File: config.mk
export PLATFORM = ihp-sg13g2
export DESIGN_NAME = siso_shift_arbiter
export DESIGN_NICKNAME = d
export VERILOG_FILES = /design/src/rtl/siso_shift_arbiter.sv
export SDC_FILE = /design/constraint.sdc
export NUM_CORES = 1
export LEC_CHECK = 0
export BUFFER_PORTS_ARGS = -buffer_cell sg13g2_buf_4
export CAP_MARGIN = 20
export CELL_PAD_IN_SITES_DETAIL_PLACEMENT = 1
export CELL_PAD_IN_SITES_GLOBAL_PLACEMENT = 1
export CORE_ASPECT_RATIO = 1.25
export CORE_MARGIN = 18
export CORE_UTILIZATION = 39
export DETAILED_ROUTE_END_ITERATION = 16
export PLACE_DENSITY = 0.89
export SYNTH_ARGS = -nofsm -noshare
export SYNTH_HDL_FRONTEND = slang
export SYNTH_SLANG_ARGS = --single-unit
File: constraint.sdc
create_clock -name Clk_In -period 1.57 [get_ports Clk_In]
set_clock_uncertainty 0.05 [all_clocks]
set_input_delay 0.314 -clock Clk_In [delete_from_list [all_inputs] [get_ports Clk_In]]
set_output_delay 0.314 -clock Clk_In [all_outputs]
set_load 0.01 [all_outputs]
File: src/rtl/siso_shift_arbiter.sv
// rtl/siso_shift_arbiter.sv - round-robin arbiter feeding one MSB-first serial shift path
//
// Purpose: NUM_REQ producers compete for a single DATA_WIDTH-bit serializer.
// The arbiter grants round-robin, captures the winner's word on a valid/ready
// handshake, shifts it out MSB-first one bit per clock, then forces GAP_CYCLES
// idle cycles before arbitrating again.
//
// Ports:
//   Clk_In            rising-edge clock
//   Reset_In          asynchronous active-low reset
//   Req_Valid_In      per-requester word valid
//   Req_Data_In       word k at [k*DATA_WIDTH +: DATA_WIDTH]
//   Req_Ready_Out     one-hot accept, only while idle
//   Serial_Data_Out   serial bit, MSB first, 0 outside a frame
//   Frame_Active_Out  high while Serial_Data_Out carries a bit
//   Grant_Id_Out      requester owning the current (or last) frame
//   Done_Out          one-cycle pulse in the cycle after the last bit
module siso_shift_arbiter #(
    parameter int DATA_WIDTH = 8,
    parameter int NUM_REQ    = 4,
    parameter int GAP_CYCLES = 1
) (
    input  logic                          Clk_In,
    input  logic                          Reset_In,
    input  logic [NUM_REQ-1:0]            Req_Valid_In,
    input  logic [NUM_REQ*DATA_WIDTH-1:0] Req_Data_In,
    output logic [NUM_REQ-1:0]            Req_Ready_Out,
    output logic                          Serial_Data_Out,
    output logic                          Frame_Active_Out,
    output logic [$clog2(NUM_REQ)-1:0]    Grant_Id_Out,
    output logic                          Done_Out
);

    localparam int IW = $clog2(NUM_REQ);
    localparam int CW = $clog2(DATA_WIDTH);
    localparam int GW = (GAP_CYCLES > 1) ? $clog2(GAP_CYCLES) : 1;

    localparam logic [CW-1:0] CNT_LAST = CW'(DATA_WIDTH - 1);
    localparam logic [GW-1:0] GAP_LAST = GW'((GAP_CYCLES > 0) ? GAP_CYCLES - 1 : 0);
    localparam logic [IW-1:0] PTR_LAST = IW'(NUM_REQ - 1);

    typedef enum logic [1:0] {
        ST_IDLE  = 2'd0,
        ST_SHIFT = 2'd1,
        ST_GAP   = 2'd2
    } state_e;

    state_e                 state_q, state_d;
    logic [DATA_WIDTH-1:0]  shreg_q, shreg_d;
    logic [CW-1:0]          cnt_q, cnt_d;
    logic [GW-1:0]          gap_q, gap_d;
    logic [IW-1:0]          ptr_q, ptr_d;
    logic [IW-1:0]          grant_q, grant_d;
    logic                   done_q, done_d;

    logic [DATA_WIDTH-1:0]  req_word [NUM_REQ];
    logic                   win_found;
    logic [IW-1:0]          win_id;
    logic [IW:0]            cand;
    logic                   accept;

    genvar g;
    generate
        for (g = 0; g < NUM_REQ; g++) begin : g_unpack
            assign req_word[g] = Req_Data_In[g*DATA_WIDTH +: DATA_WIDTH];
        end
    endgenerate

    // Rotating priority search starting at the pointer. The candidate carries
    // one extra bit so pointer+i never overflows before the modulo fold.
    always_comb begin
        win_found = 1'b0;
        win_id    = '0;
        cand      = '0;
        for (int i = 0; i < NUM_REQ; i++) begin
            cand = {1'b0, ptr_q} + (IW+1)'(i);
            if (cand >= (IW+1)'(NUM_REQ)) begin
                cand = cand - (IW+1)'(NUM_REQ);
            end
            if (!win_found && Req_Valid_In[cand[IW-1:0]]) begin
                win_found = 1'b1;
                win_id    = cand[IW-1:0];
            end
        end
    end

    assign accept = (state_q == ST_IDLE) && win_found;

    // Ready is gated by the reset input so nothing is offered while the
    // block is held in reset, even though the state already reads idle.
    always_comb begin
        Req_Ready_Out = '0;
        if (accept && Reset_In) begin
            Req_Ready_Out[win_id] = 1'b1;
        end
    end

    always_comb begin
        state_d = state_q;
        shreg_d = shreg_q;
        cnt_d   = cnt_q;
        gap_d   = gap_q;
        ptr_d   = ptr_q;
        grant_d = grant_q;
        done_d  = 1'b0;
        case (state_q)
            ST_IDLE: begin
                if (accept) begin
                    shreg_d = req_word[win_id];
                    grant_d = win_id;
                    ptr_d   = (win_id == PTR_LAST) ? '0 : win_id + 1'b1;
                    cnt_d   = '0;
                    state_d = ST_SHIFT;
                end
            end
            ST_SHIFT: begin
                shreg_d = {shreg_q[DATA_WIDTH-2:0], 1'b0};
                if (cnt_q == CNT_LAST) begin
                    done_d  = 1'b1;
                    gap_d   = '0;
                    state_d = (GAP_CYCLES == 0) ? ST_IDLE : ST_GAP;
                end else begin
                    cnt_d = cnt_q + 1'b1;
                end
            end
            ST_GAP: begin
                if (gap_q == GAP_LAST) begin
                    state_d = ST_IDLE;
                end else begin
                    gap_d = gap_q + 1'b1;
                end
            end
            default: begin
                state_d = ST_IDLE;
            end
        endcase
    end

    always_ff @(posedge Clk_In or negedge Reset_In) begin
        if (!Reset_In) begin
            state_q <= ST_IDLE;
            shreg_q <= '0;
            cnt_q   <= '0;
            gap_q   <= '0;
            ptr_q   <= '0;
            grant_q <= '0;
            done_q  <= 1'b0;
        end else begin
            state_q <= state_d;
            shreg_q <= shreg_d;
            cnt_q   <= cnt_d;
            gap_q   <= gap_d;
            ptr_q   <= ptr_d;
            grant_q <= grant_d;
            done_q  <= done_d;
        end
    end

    // Serial output is qualified by the frame strobe so it reads 0 outside a
    // frame, including immediately when reset aborts a frame.
    assign Frame_Active_Out = (state_q == ST_SHIFT);
    assign Serial_Data_Out  = Frame_Active_Out & shreg_q[DATA_WIDTH-1];
    assign Grant_Id_Out     = grant_q;
    assign Done_Out         = done_q;

endmodule

==> results.py, run 1 <==
metrics = {
    "worst_hold_path": {
        "holdCritStartpoint": "Grant_Id_Out[1]$_DFFE_PN0P_",
        "hold_path_depth": 2,
        "whs_endpoint": "Grant_Id_Out[1]$_DFFE_PN0P_",
        "hold_path_class": "flip-flop to flip-flop",
    },
    "drt": {
        "routed-wl-metal4_um": 74,
        "wl_per_cell_um": 29.6,
        "first_pass_iters": 4,
        "drt_wl_total_um": 5790,
        "wirelength_metal2_um": 3100,
        "avgViaCountPerCell": 6.26,
        "wl_metal3_um": 2620,
        "drt_iter0_markers": 77,
        "via_count": 1226,
        "drc": 0,
        "ant_nets": 0,
    },
    "timing": {
        "fmax_mhz": 690,
        "finalCritPeriodShare": 0.923,
        "worst_pin_slew_ns": 0.252,
        "grt_setup_unrepaired": "no",
        "drv_fanout": 0,
        "hold_slack_ns": 0.240,
        "finalSetupViolCount": 0,
        "relSlewSlack": 0.899,
        "report.final.slew_viol_count": 0,
        "fin_tns_setup_ns": 0,
        "post-route-min-period_ns": 1.45,
        "hold_violations": 0,
    },
    "final_layout": {
        "antenna_cells": 0,
        "drive_gt1_frac": 0.306,
        "nFillCells": 376,
        "nNetsFinal": 234,
        "fin_cells": 196,
        "syn_to_final_growth_pct": 33.6,
        "multi_input_area_mm2": 0.00112,
        "layout_common_cells": "buf_4 (51), o21ai_1 (23), dfrbpq_1 (17)",
        "seq_area_um2": 884,
        "final_common_cell": "buf_4",
    },
    "power_and_ir_drop": {
        "p_leak_nw": 146,
        "pwr-share-clk": 0.108,
        "combPwrFrac": 0.400,
        "power.switching_mw": 0.660,
        "p_per_area_mw_per_mm2": 723,
        "irDropWorstVdd_mv": 7.33,
        "pwr-share-seq": 0.492,
        "swShare": 0.314,
        "p_int_mw": 1.44,
    },
    "floorplanning": {
        "fp.dieArea_mm2": 0.0123,
        "core_area_mm2": 0.00526,
        "die_h_um": 119,
        "die_w_um": 103,
        "rows": 21,
        "initial_core_util": 0.413,
        "nWellTaps": 0,
        "num_io_pins": 47,
    },
    "outcome": {
        "status": "finished clean",
    },
    "clock_tree": {
        "postCtsSetupBuffers": 0,
        "cts.clk_slew.worst_paths_ns": 0.04,
        "root_buffer": "buf_4",
        "cts.sinks": 18,
        "clock_latency_ns": 0.19,
        "cts_tree": "done",
        "cts_buffers": 5,
        "clockBufferDepth": 2,
        "ctsHtreeMaxLevel": 2,
    },
    "yosys": {
        "ys_types": 30,
        "yosysTopAreaCellShare": 0.406,
        "yosys-top-cells-area": "dfrbpq_1 (41%), o21ai_1 (9.6%), a221oi_1 (6.0%)",
        "syn_area_per_cell_um2": 16.0,
        "synth_ff_type": "dfrbpq_1",
        "synth_area_mm2": 0.00217,
        "ys_warn_count": 1,
        "synth_nets": 174,
        "synthCells": 136,
        "synth-seq-cells": 18,
        "synth.yosys.seq_area_share": 0.406,
        "synth_area_leader_cell": "dfrbpq_1",
    },
    "global_route": {
        "grt_use_metal4": 0.00204,
        "grt_busiest_layer": "Metal2",
        "grt_pass1_vias": 1348,
        "use_metal3": 0.109,
        "antenna_found_initial": 0,
        "grt_pass1_wl_um": 9350,
        "gr-total-overflow": 0,
        "grt_max_degree": 9,
        "use_metal2": 0.184,
        "grt_usage": 0.0710,
    },
    "worst_setup_path": {
        "arrival_ns": 1.09,
        "cp-start-kind": "input port",
        "r2r_start": "ptr_q[1]$_DFFE_PN0P_",
        "path_cells": "buf_4, buf_1, nor4_2, nor3_2, nand2_1, nor4_2, buf_4",
        "critPathMaxStageDelay_ns": 0.15,
        "cp.required_ns": 1.21,
        "rr_worst_depth": 7,
        "endpoint_kind": "primary output",
        "reg2reg_to": "shreg_q[4]$_DFFE_PN0P_",
        "crit_path_max_fanout": 7,
        "path_class": "input port to primary output",
        "cp_slowest_cell": "nand2_1",
        "rrSetupSlack_ns": 0.28,
    },
    "placement": {
        "hpwl_um": 4840,
        "gp_congestion": 0.580,
        "port_buffers": 46,
        "placedCellCount": 189,
    },
    "job": {
        "max-cap-violations": 0,
    },
}
-- state kept, by name (all words and copies together), names as in the netlist --
| name | cells |
|---|---|
| Grant_Id_Out | 2 |
| shreg_q | 8 |
| ptr_q | 2 |
| cnt_q | 3 |
| Done_Out | 1 |
| state_q | 2 |
-- cells by family after synthesis --
| logic type | share of synthesized area |
|---|---|
| buffers and inverters | 0.0843 |
| AOI/OAI and AO/OA | 0.267 |
| DFF | 0.406 |
| and+or+nand+nor | 0.177 |
| xor gates and xnor gates | 0.00668 |
| muxes | 0.0593 |
-- worst max-delay path, delay by kind of cell --
family	cells	cell delay [ns]
buffers and inverters	3	0.32
AND/OR/NAND/NOR	4	0.45
-- repair_timing --
action	4_1_cts	5_1_grt
hold buffers	0	0
gates resized for setup	0	2
hold endpoints to repair	0	0
setup endpoints to repair	0	2
-- metrics by stage --
step / setup slack (ns) / cell area, um2 / power [mW] / util
after floorplan: 0.265 / 2170 / 1.59 / -
after global placement: 0.110 / 2810 / 1.82 / 0.534
after detailed placement: 0.0588 / 2810 / 1.86 / 0.534
after CTS: 0.0526 / 2890 / 2.10 / 0.550
after global routing: 0.0235 / 2900 / 2.24 / 0.552
final: 0.121 / 2900 / 2.10 / 0.552
-- cells in the mapped netlist, types with 2 or more instances --
cell type and n:
a221oi_1 9, dfrbpq_1 18, nor2_1 7, buf_16 2, nor3_2 2, a21o_1 6, inv_1 10, mux2_1 5
a22oi_1 8, a21oi_1 7, nand2_1 11, nor3_1 2, and2_1 3, nor2b_1 6, o21ai_1 23, nand2b_1 2
buf_1 2
-- how the worst max path moves through the flow --
stage               startpoint  slack [ns]  depth (start not counted)                endpoint
2_1_floorplan  Req_Valid_In[0]        0.26                          5        Req_Ready_Out[1]
3_3_place_gp   Req_Valid_In[0]        0.11                          7        Req_Ready_Out[1]
3_5_place_dp   Req_Valid_In[2]        0.06                          8  shreg_q[7]$_DFFE_PN0P_
4_1_cts        Req_Valid_In[0]        0.05                          7        Req_Ready_Out[1]
5_1_grt        Req_Valid_In[0]        0.02                          7        Req_Ready_Out[1]
6_report       Req_Valid_In[0]        0.12                          7        Req_Ready_Out[1]
-- routing by layer --
layer,up-vias,part of all wire
Metal1,632,-
Metal2,577,0.53
Metal3,17,0.45
Metal4,0,0.013
Metal5,-,0
-- power groups by stage --
stage,sequential (mW),combinational [mW],clock [mW]
2_1_floorplan,1.00,0.588,0
3_3_place_gp,1.03,0.790,0
3_5_place_dp,1.04,0.828,0
4_1_cts,1.03,0.835,0.234
5_1_grt,1.06,0.928,0.254
6_report,1.03,0.839,0.227
-- final cells by class --
| class | count | area share |
|---|---|---|
| clock inverter | 2 | 0.00375 |
| multi-input combinational | 102 | 0.386 |
| inverter | 10 | 0.0188 |
| timing repair buffer | 59 | 0.263 |
| clock buffer | 5 | 0.0250 |
| sequential | 18 | 0.304 |
No activity file was read; power rests on OpenSTA's default activity.
==> run 2: changes to the inputs <==
--- a/config.mk
+++ b/config.mk
@@ -5,14 +5,16 @@
 export SDC_FILE = /design/constraint.sdc
 export NUM_CORES = 1
 export LEC_CHECK = 0
+export ABC_CLOCK_PERIOD_IN_PS = 1570
 export BUFFER_PORTS_ARGS = -buffer_cell sg13g2_buf_4
 export CAP_MARGIN = 20
-export CELL_PAD_IN_SITES_DETAIL_PLACEMENT = 1
+export CELL_PAD_IN_SITES_DETAIL_PLACEMENT = 0
 export CELL_PAD_IN_SITES_GLOBAL_PLACEMENT = 1
 export CORE_ASPECT_RATIO = 1.25
 export CORE_MARGIN = 18
 export CORE_UTILIZATION = 39
 export DETAILED_ROUTE_END_ITERATION = 16
+export MAX_ROUTING_LAYER = Metal4
 export PLACE_DENSITY = 0.89
 export SYNTH_ARGS = -nofsm -noshare
 export SYNTH_HDL_FRONTEND = slang
==> run 2 against run 1 <==
Sequential share of layout area barely moved; routed wire length fell by 10%; worst hold slack got worse by 0.0011 ns; worst setup slack got worse by 0.017 ns; first-iteration DRC count rose by 22%; non-clock buffer count did not move; sequential power barely moved.
==> results.py, run 2 (synthesis results as in run 1) <==
metrics = {
    "final_layout": {
        "largestRegisters": "shreg_q: 8 flops, cnt_q: 3 flops",
        "final_common_cell": "buf_4",
        "largest_register_ffs": 8,
        "nFillCells": 294,
        "syn_to_final_growth_pct": 33.5,
        "drive_gt1_frac": 0.301,
        "fin_cells": 196,
        "layout_common_cells": "buf_4 (51), o21ai_1 (23), dfrbpq_1 (18)",
        "final_area_mm2": 0.00290,
        "nNetsFinal": 234,
        "antenna_cells": 0,
        "regMostFlops": "shreg_q",
    },
    "worst_setup_path": {
        "cp-start-kind": "flip-flop",
        "rr_worst_depth": 7,
        "path_class": "flip-flop to primary output",
        "rrSetupSlack_ns": 0.24,
        "reg2reg_to": "shreg_q[3]$_DFFE_PN0P_",
        "endpoint_kind": "primary output",
        "cp.required_ns": 1.21,
        "r2r_start": "ptr_q[1]$_DFFE_PN0P_",
        "arrival_ns": 1.10,
        "crit_path_max_fanout": 8,
    },
    "floorplanning": {
        "die_h_um": 119,
        "initial_core_util": 0.413,
        "core_area_mm2": 0.00526,
        "fp.dieArea_mm2": 0.0123,
        "num_io_pins": 47,
        "die_w_um": 103,
        "rows": 21,
        "nWellTaps": 0,
    },
    "clock_tree": {
        "clockBufferDepth": 2,
        "clock_latency_ns": 0.18,
        "root_buffer": "buf_4",
        "cts.clk_slew.worst_paths_ns": 0.04,
        "postCtsSetupBuffers": 0,
        "cts_buffers": 5,
        "cts.sinks": 18,
        "ctsHtreeMaxLevel": 2,
        "cts_tree": "done",
    },
    "timing": {
        "drv_fanout": 0,
        "grt_setup_unrepaired": "no",
        "finalCritPeriodShare": 0.934,
        "hold_violations": 0,
        "finalSetupViolCount": 0,
        "setup_ws_ns": 0.104,
        "fmax_mhz": 682,
        "post-route-min-period_ns": 1.47,
        "worst_pin_slew_ns": 0.248,
        "relSlewSlack": 0.901,
        "report.final.slew_viol_count": 0,
        "fin_tns_setup_ns": 0,
    },
    "global_route": {
        "antenna_found_initial": 0,
        "grt_pass1_vias": 1284,
        "gr-total-overflow": 0,
        "grt_pass1_wl_um": 8270,
        "grt_max_degree": 9,
        "grt_usage": 0.0875,
    },
    "drt": {
        "drt_wl_total_um": 5210,
        "via_count": 1234,
        "drc": 0,
        "routed-wl-metal4_um": 168,
        "avgViaCountPerCell": 6.30,
        "wirelength_metal2_um": 2450,
        "ant_nets": 0,
        "first_pass_iters": 4,
        "drt_iter0_markers": 94,
        "wl_per_cell_um": 26.6,
        "wl_metal3_um": 2590,
    },
    "worst_hold_path": {
        "whs_endpoint": "Grant_Id_Out[1]$_DFFE_PN0P_",
        "hold_path_depth": 2,
        "holdCritStartpoint": "Grant_Id_Out[1]$_DFFE_PN0P_",
        "hold_path_class": "flip-flop to flip-flop",
    },
    "job": {
        "max-cap-violations": 0,
    },
    "placement": {
        "hpwl_um": 4260,
        "place_area_mm2": 0.00281,
        "pre_cts_ws_ns": 0.0609,
        "placedCellCount": 189,
        "port_buffers": 46,
        "gp_congestion": 0.729,
    },
    "power_and_ir_drop": {
        "finalPower_mw": 2.07,
        "p_per_area_mw_per_mm2": 715,
        "irDropWorstVdd_mv": 13.8,
        "p_leak_nw": 166,
    },
    "outcome": {
        "status": "finished clean",
    },
}
## run 2: changes by cell type in the layout (fill, tap and decap cells not counted)
cell,change
dfrbpq_2,-1
dfrbpq_1,+1
## run 2: cell type report
cell class | instances | area [um2] | share of cell area
repair buffers | 59 | 762 | 0.263
flip-flops and latches | 18 | 882 | 0.304
clock inverters | 2 | 10.9 | 0.00375
inverters | 10 | 54.4 | 0.0188
multi-input cells | 102 | 1120 | 0.386
clock buffers | 5 | 72.6 | 0.0250
## run 2: layer usage
metal,share of wire,track usage,vias to the layer above
Metal2,0.47,0.156,571
Metal4,0.032,0,0
Metal1,-,-,635
Metal5,0,-,-
Metal3,0.50,0.101,28
## run 2: worst max-delay path, stage by stage (launching register included)
cell and delay, ns:
dfrbpq_1 0.25, nor2b_2 0.16, mux2_1 0.11, a21o_1 0.16
nor2b_1 0.13, buf_4 0.11
## run 2: worst max path at each step
stage                    startpoint                      to  cells past startpoint
2_1_floorplan       Req_Valid_In[0]        Req_Ready_Out[1]                      5
3_5_place_dp        Req_Valid_In[2]  shreg_q[7]$_DFFE_PN0P_                      8
3_3_place_gp        Req_Valid_In[0]        Req_Ready_Out[1]                      7
5_1_grt        ptr_q[1]$_DFFE_PN0P_        Req_Ready_Out[0]                      5
4_1_cts        ptr_q[1]$_DFFE_PN0P_        Req_Ready_Out[0]                      5
6_report       ptr_q[1]$_DFFE_PN0P_        Req_Ready_Out[0]                      5
## run 2: where the power goes
group	total (mW)	internal [mW]	switching [mW]
Sequential	1.02	0.916	0.108
Clock	0.229	0.121	0.108
Combinational	0.820	0.399	0.421
Total	2.07	1.44	0.638
## run 2: repair_timing
item                       4_1_cts  5_1_grt
hold buffers                     0        0
resized for setup                0        1
setup endpoints to repair        0        1
## run 2: metrics by stage
stage,hold WS (ns),utilization
detailed placement,0.230,0.534
CTS,0.243,0.550
global route,0.260,0.552
finish,0.239,0.552
floorplan,0.223,-
global placement,0.225,0.534
==> run 3: changes to the inputs <==
--- a/config.mk
+++ b/config.mk
@@ -14,8 +14,11 @@
 export CORE_MARGIN = 18
 export CORE_UTILIZATION = 39
 export DETAILED_ROUTE_END_ITERATION = 16
+export HOLD_SLACK_MARGIN = 0.05
 export MAX_ROUTING_LAYER = Metal4
 export PLACE_DENSITY = 0.89
+export RECOVER_POWER = 50
+export SKIP_CTS_REPAIR_TIMING = 1
 export SYNTH_ARGS = -nofsm -noshare
 export SYNTH_HDL_FRONTEND = slang
 export SYNTH_SLANG_ARGS = --single-unit
==> run 3 against run 2 <==
Count of clock-buffer cells in the layout stayed put; sequential cell count stayed put; global-route usage stayed put; sequential share of layout area is 0.19 points higher; worst setup slack better by 0.00062 ns; worst hold slack worse by 0.0078 ns; final area is 0.63% lower; critical path depth stayed put; maximum frequency hardly changed; cell count stayed put; largest power group unchanged.
==> results.py, run 3 (synthesis results as in run 1) <==
metrics = {
    "worst_setup_path": {
        "rr_worst_depth": 7,
        "path_cells": "nor2b_2, mux2_1, a21o_1, nor2b_1, buf_4",
        "cp-start-kind": "flip-flop",
        "cp.required_ns": 1.21,
        "rrSetupSlack_ns": 0.25,
        "path_class": "flip-flop to primary output",
        "endpoint_kind": "primary output",
        "crit_buf_inv": 1,
        "arrival_ns": 1.10,
        "crit_path_max_fanout": 8,
        "reg2reg_to": "shreg_q[3]$_DFFE_PN0P_",
        "critPathMaxStageDelay_ns": 0.25,
        "cp_slowest_cell": "dfrbpq_1",
        "r2r_start": "ptr_q[1]$_DFFE_PN0P_",
        "crit_family": "simple AND/OR/NAND/NOR gates",
        "crit_path_start": "ptr_q[1]$_DFFE_PN0P_",
    },
    "global_route": {
        "use_metal3": 0.101,
        "grt_max_degree": 9,
        "grt_pass1_vias": 1284,
        "antenna_found_initial": 0,
        "use_metal2": 0.156,
        "grt_busiest_layer": "Metal2",
        "grt_pass1_wl_um": 8270,
        "gr-total-overflow": 0,
        "grt_usage": 0.0875,
        "grt_use_metal4": 0,
    },
    "timing": {
        "finalSetupViolCount": 0,
        "grt_setup_unrepaired": "no",
        "hold_violations": 0,
        "fmax_mhz": 682,
        "report.final.slew_viol_count": 0,
        "hold_slack_ns": 0.231,
        "worst_pin_slew_ns": 0.299,
        "post-route-min-period_ns": 1.47,
        "relSlewSlack": 0.881,
        "fin_tns_setup_ns": 0,
        "drv_fanout": 0,
        "finalCritPeriodShare": 0.933,
    },
    "final_layout": {
        "fin_cells": 196,
        "largestRegisters": "shreg_q: 8 flops, cnt_q: 3 flops",
        "antenna_cells": 0,
        "syn_to_final_growth_pct": 32.6,
        "drive_gt1_frac": 0.276,
        "nFillCells": 297,
        "final_area_mm2": 0.00288,
        "layout_common_cells": "buf_4 (47), o21ai_1 (23), dfrbpq_1 (18)",
        "nNetsFinal": 234,
        "final_common_cell": "buf_4",
        "largest_register_ffs": 8,
        "regMostFlops": "shreg_q",
    },
    "drt": {
        "first_pass_iters": 4,
        "via_count": 1232,
        "drc": 0,
        "drt_wl_total_um": 5190,
        "wl_per_cell_um": 26.5,
        "drt_iter0_markers": 92,
        "avgViaCountPerCell": 6.29,
        "ant_nets": 0,
    },
    "placement": {
        "place_area_mm2": 0.00281,
        "gp_congestion": 0.729,
        "port_buffers": 46,
        "hpwl_um": 4260,
        "placedCellCount": 189,
    },
    "clock_tree": {
        "ctsHtreeMaxLevel": 2,
        "cts.sinks": 18,
        "cts_tree": "done",
        "cts_buffers": 5,
        "root_buffer": "buf_4",
        "cts.clk_slew.worst_paths_ns": 0.04,
        "clock_latency_ns": 0.19,
        "clockBufferDepth": 2,
    },
    "worst_hold_path": {
        "hold_path_depth": 2,
        "whs_endpoint": "Grant_Id_Out[1]$_DFFE_PN0P_",
        "holdCritStartpoint": "Grant_Id_Out[1]$_DFFE_PN0P_",
        "hold_path_class": "flip-flop to flip-flop",
    },
    "floorplanning": {
        "die_h_um": 119,
        "nWellTaps": 0,
        "die_w_um": 103,
        "fp.dieArea_mm2": 0.0123,
        "num_io_pins": 47,
        "initial_core_util": 0.413,
        "core_area_mm2": 0.00526,
        "rows": 21,
    },
    "power_and_ir_drop": {
        "irDropWorstVdd_mv": 13.9,
        "p_per_area_mw_per_mm2": 716,
        "power.switching_mw": 0.635,
        "p_leak_nw": 166,
        "pwr-share-clk": 0.112,
        "combPwrFrac": 0.394,
        "pwr-share-seq": 0.495,
        "p_int_mw": 1.43,
        "swShare": 0.307,
    },
    "job": {
        "max-cap-violations": 0,
    },
    "outcome": {
        "status": "finished clean",
    },
}
[run 3: cell count changes in the layout (fill, tap and decap cells not counted)]
cell,before,now
dlygate4sd2_1,0,3
buf_4,51,47
buf_1,13,14
nor4_2,2,1
nor4_1,0,1
[run 3: worst max-delay path by stage]
stage / endpoint / cells past startpoint
after global placement: Req_Ready_Out[1] / 7
after global routing: Req_Ready_Out[1] / 7
after floorplan: Req_Ready_Out[1] / 5
after CTS: Req_Ready_Out[0] / 5
final: Req_Ready_Out[0] / 5
after detailed placement: shreg_q[7]$_DFFE_PN0P_ / 8
[run 3: metal layers]
layer / wire [um] / vias to the layer above
Metal1: - / 635
Metal2: 2400 / 573
Metal3: 2590 / 24
Metal5: 0 / -
Metal4: 198 / 0
[run 3: power groups by stage]
stage	sequential (mW)	clock (mW)	combinational [mW]
2_1_floorplan	1.00	0	0.588
3_3_place_gp	1.03	0	0.790
3_5_place_dp	1.03	0	0.811
4_1_cts	1.02	0.233	0.820
5_1_grt	1.04	0.252	0.904
6_report	1.02	0.230	0.813
[run 3: per-stage QoR]
stage          setup slack [ns]   util  power [mW]
6_report                  0.105  0.548        2.06
5_1_grt                  0.0173  0.548        2.20
4_1_cts                  0.0849  0.550        2.08
3_5_place_dp             0.0609  0.534        1.84
3_3_place_gp              0.110  0.534        1.82
2_1_floorplan             0.265      -        1.59
[run 3: layout make-up]
class	instances	area [um2]	area share
timing repair buffer	59	755	0.262
clock buffer	5	72.6	0.0252
clock inverter	2	10.9	0.00378
inverter	10	54.4	0.0189
sequential	18	882	0.306
multi-input combinational	102	1110	0.385
[run 3: worst register-to-register path, stage delays in order (launching register included)]
cell      delay, ns
dfrbpq_1       0.25
nand2b_1       0.12
a21oi_1        0.07
a221oi_1       0.17
buf_1          0.22
mux2_1         0.20
nand2_1        0.05
a22oi_1        0.07
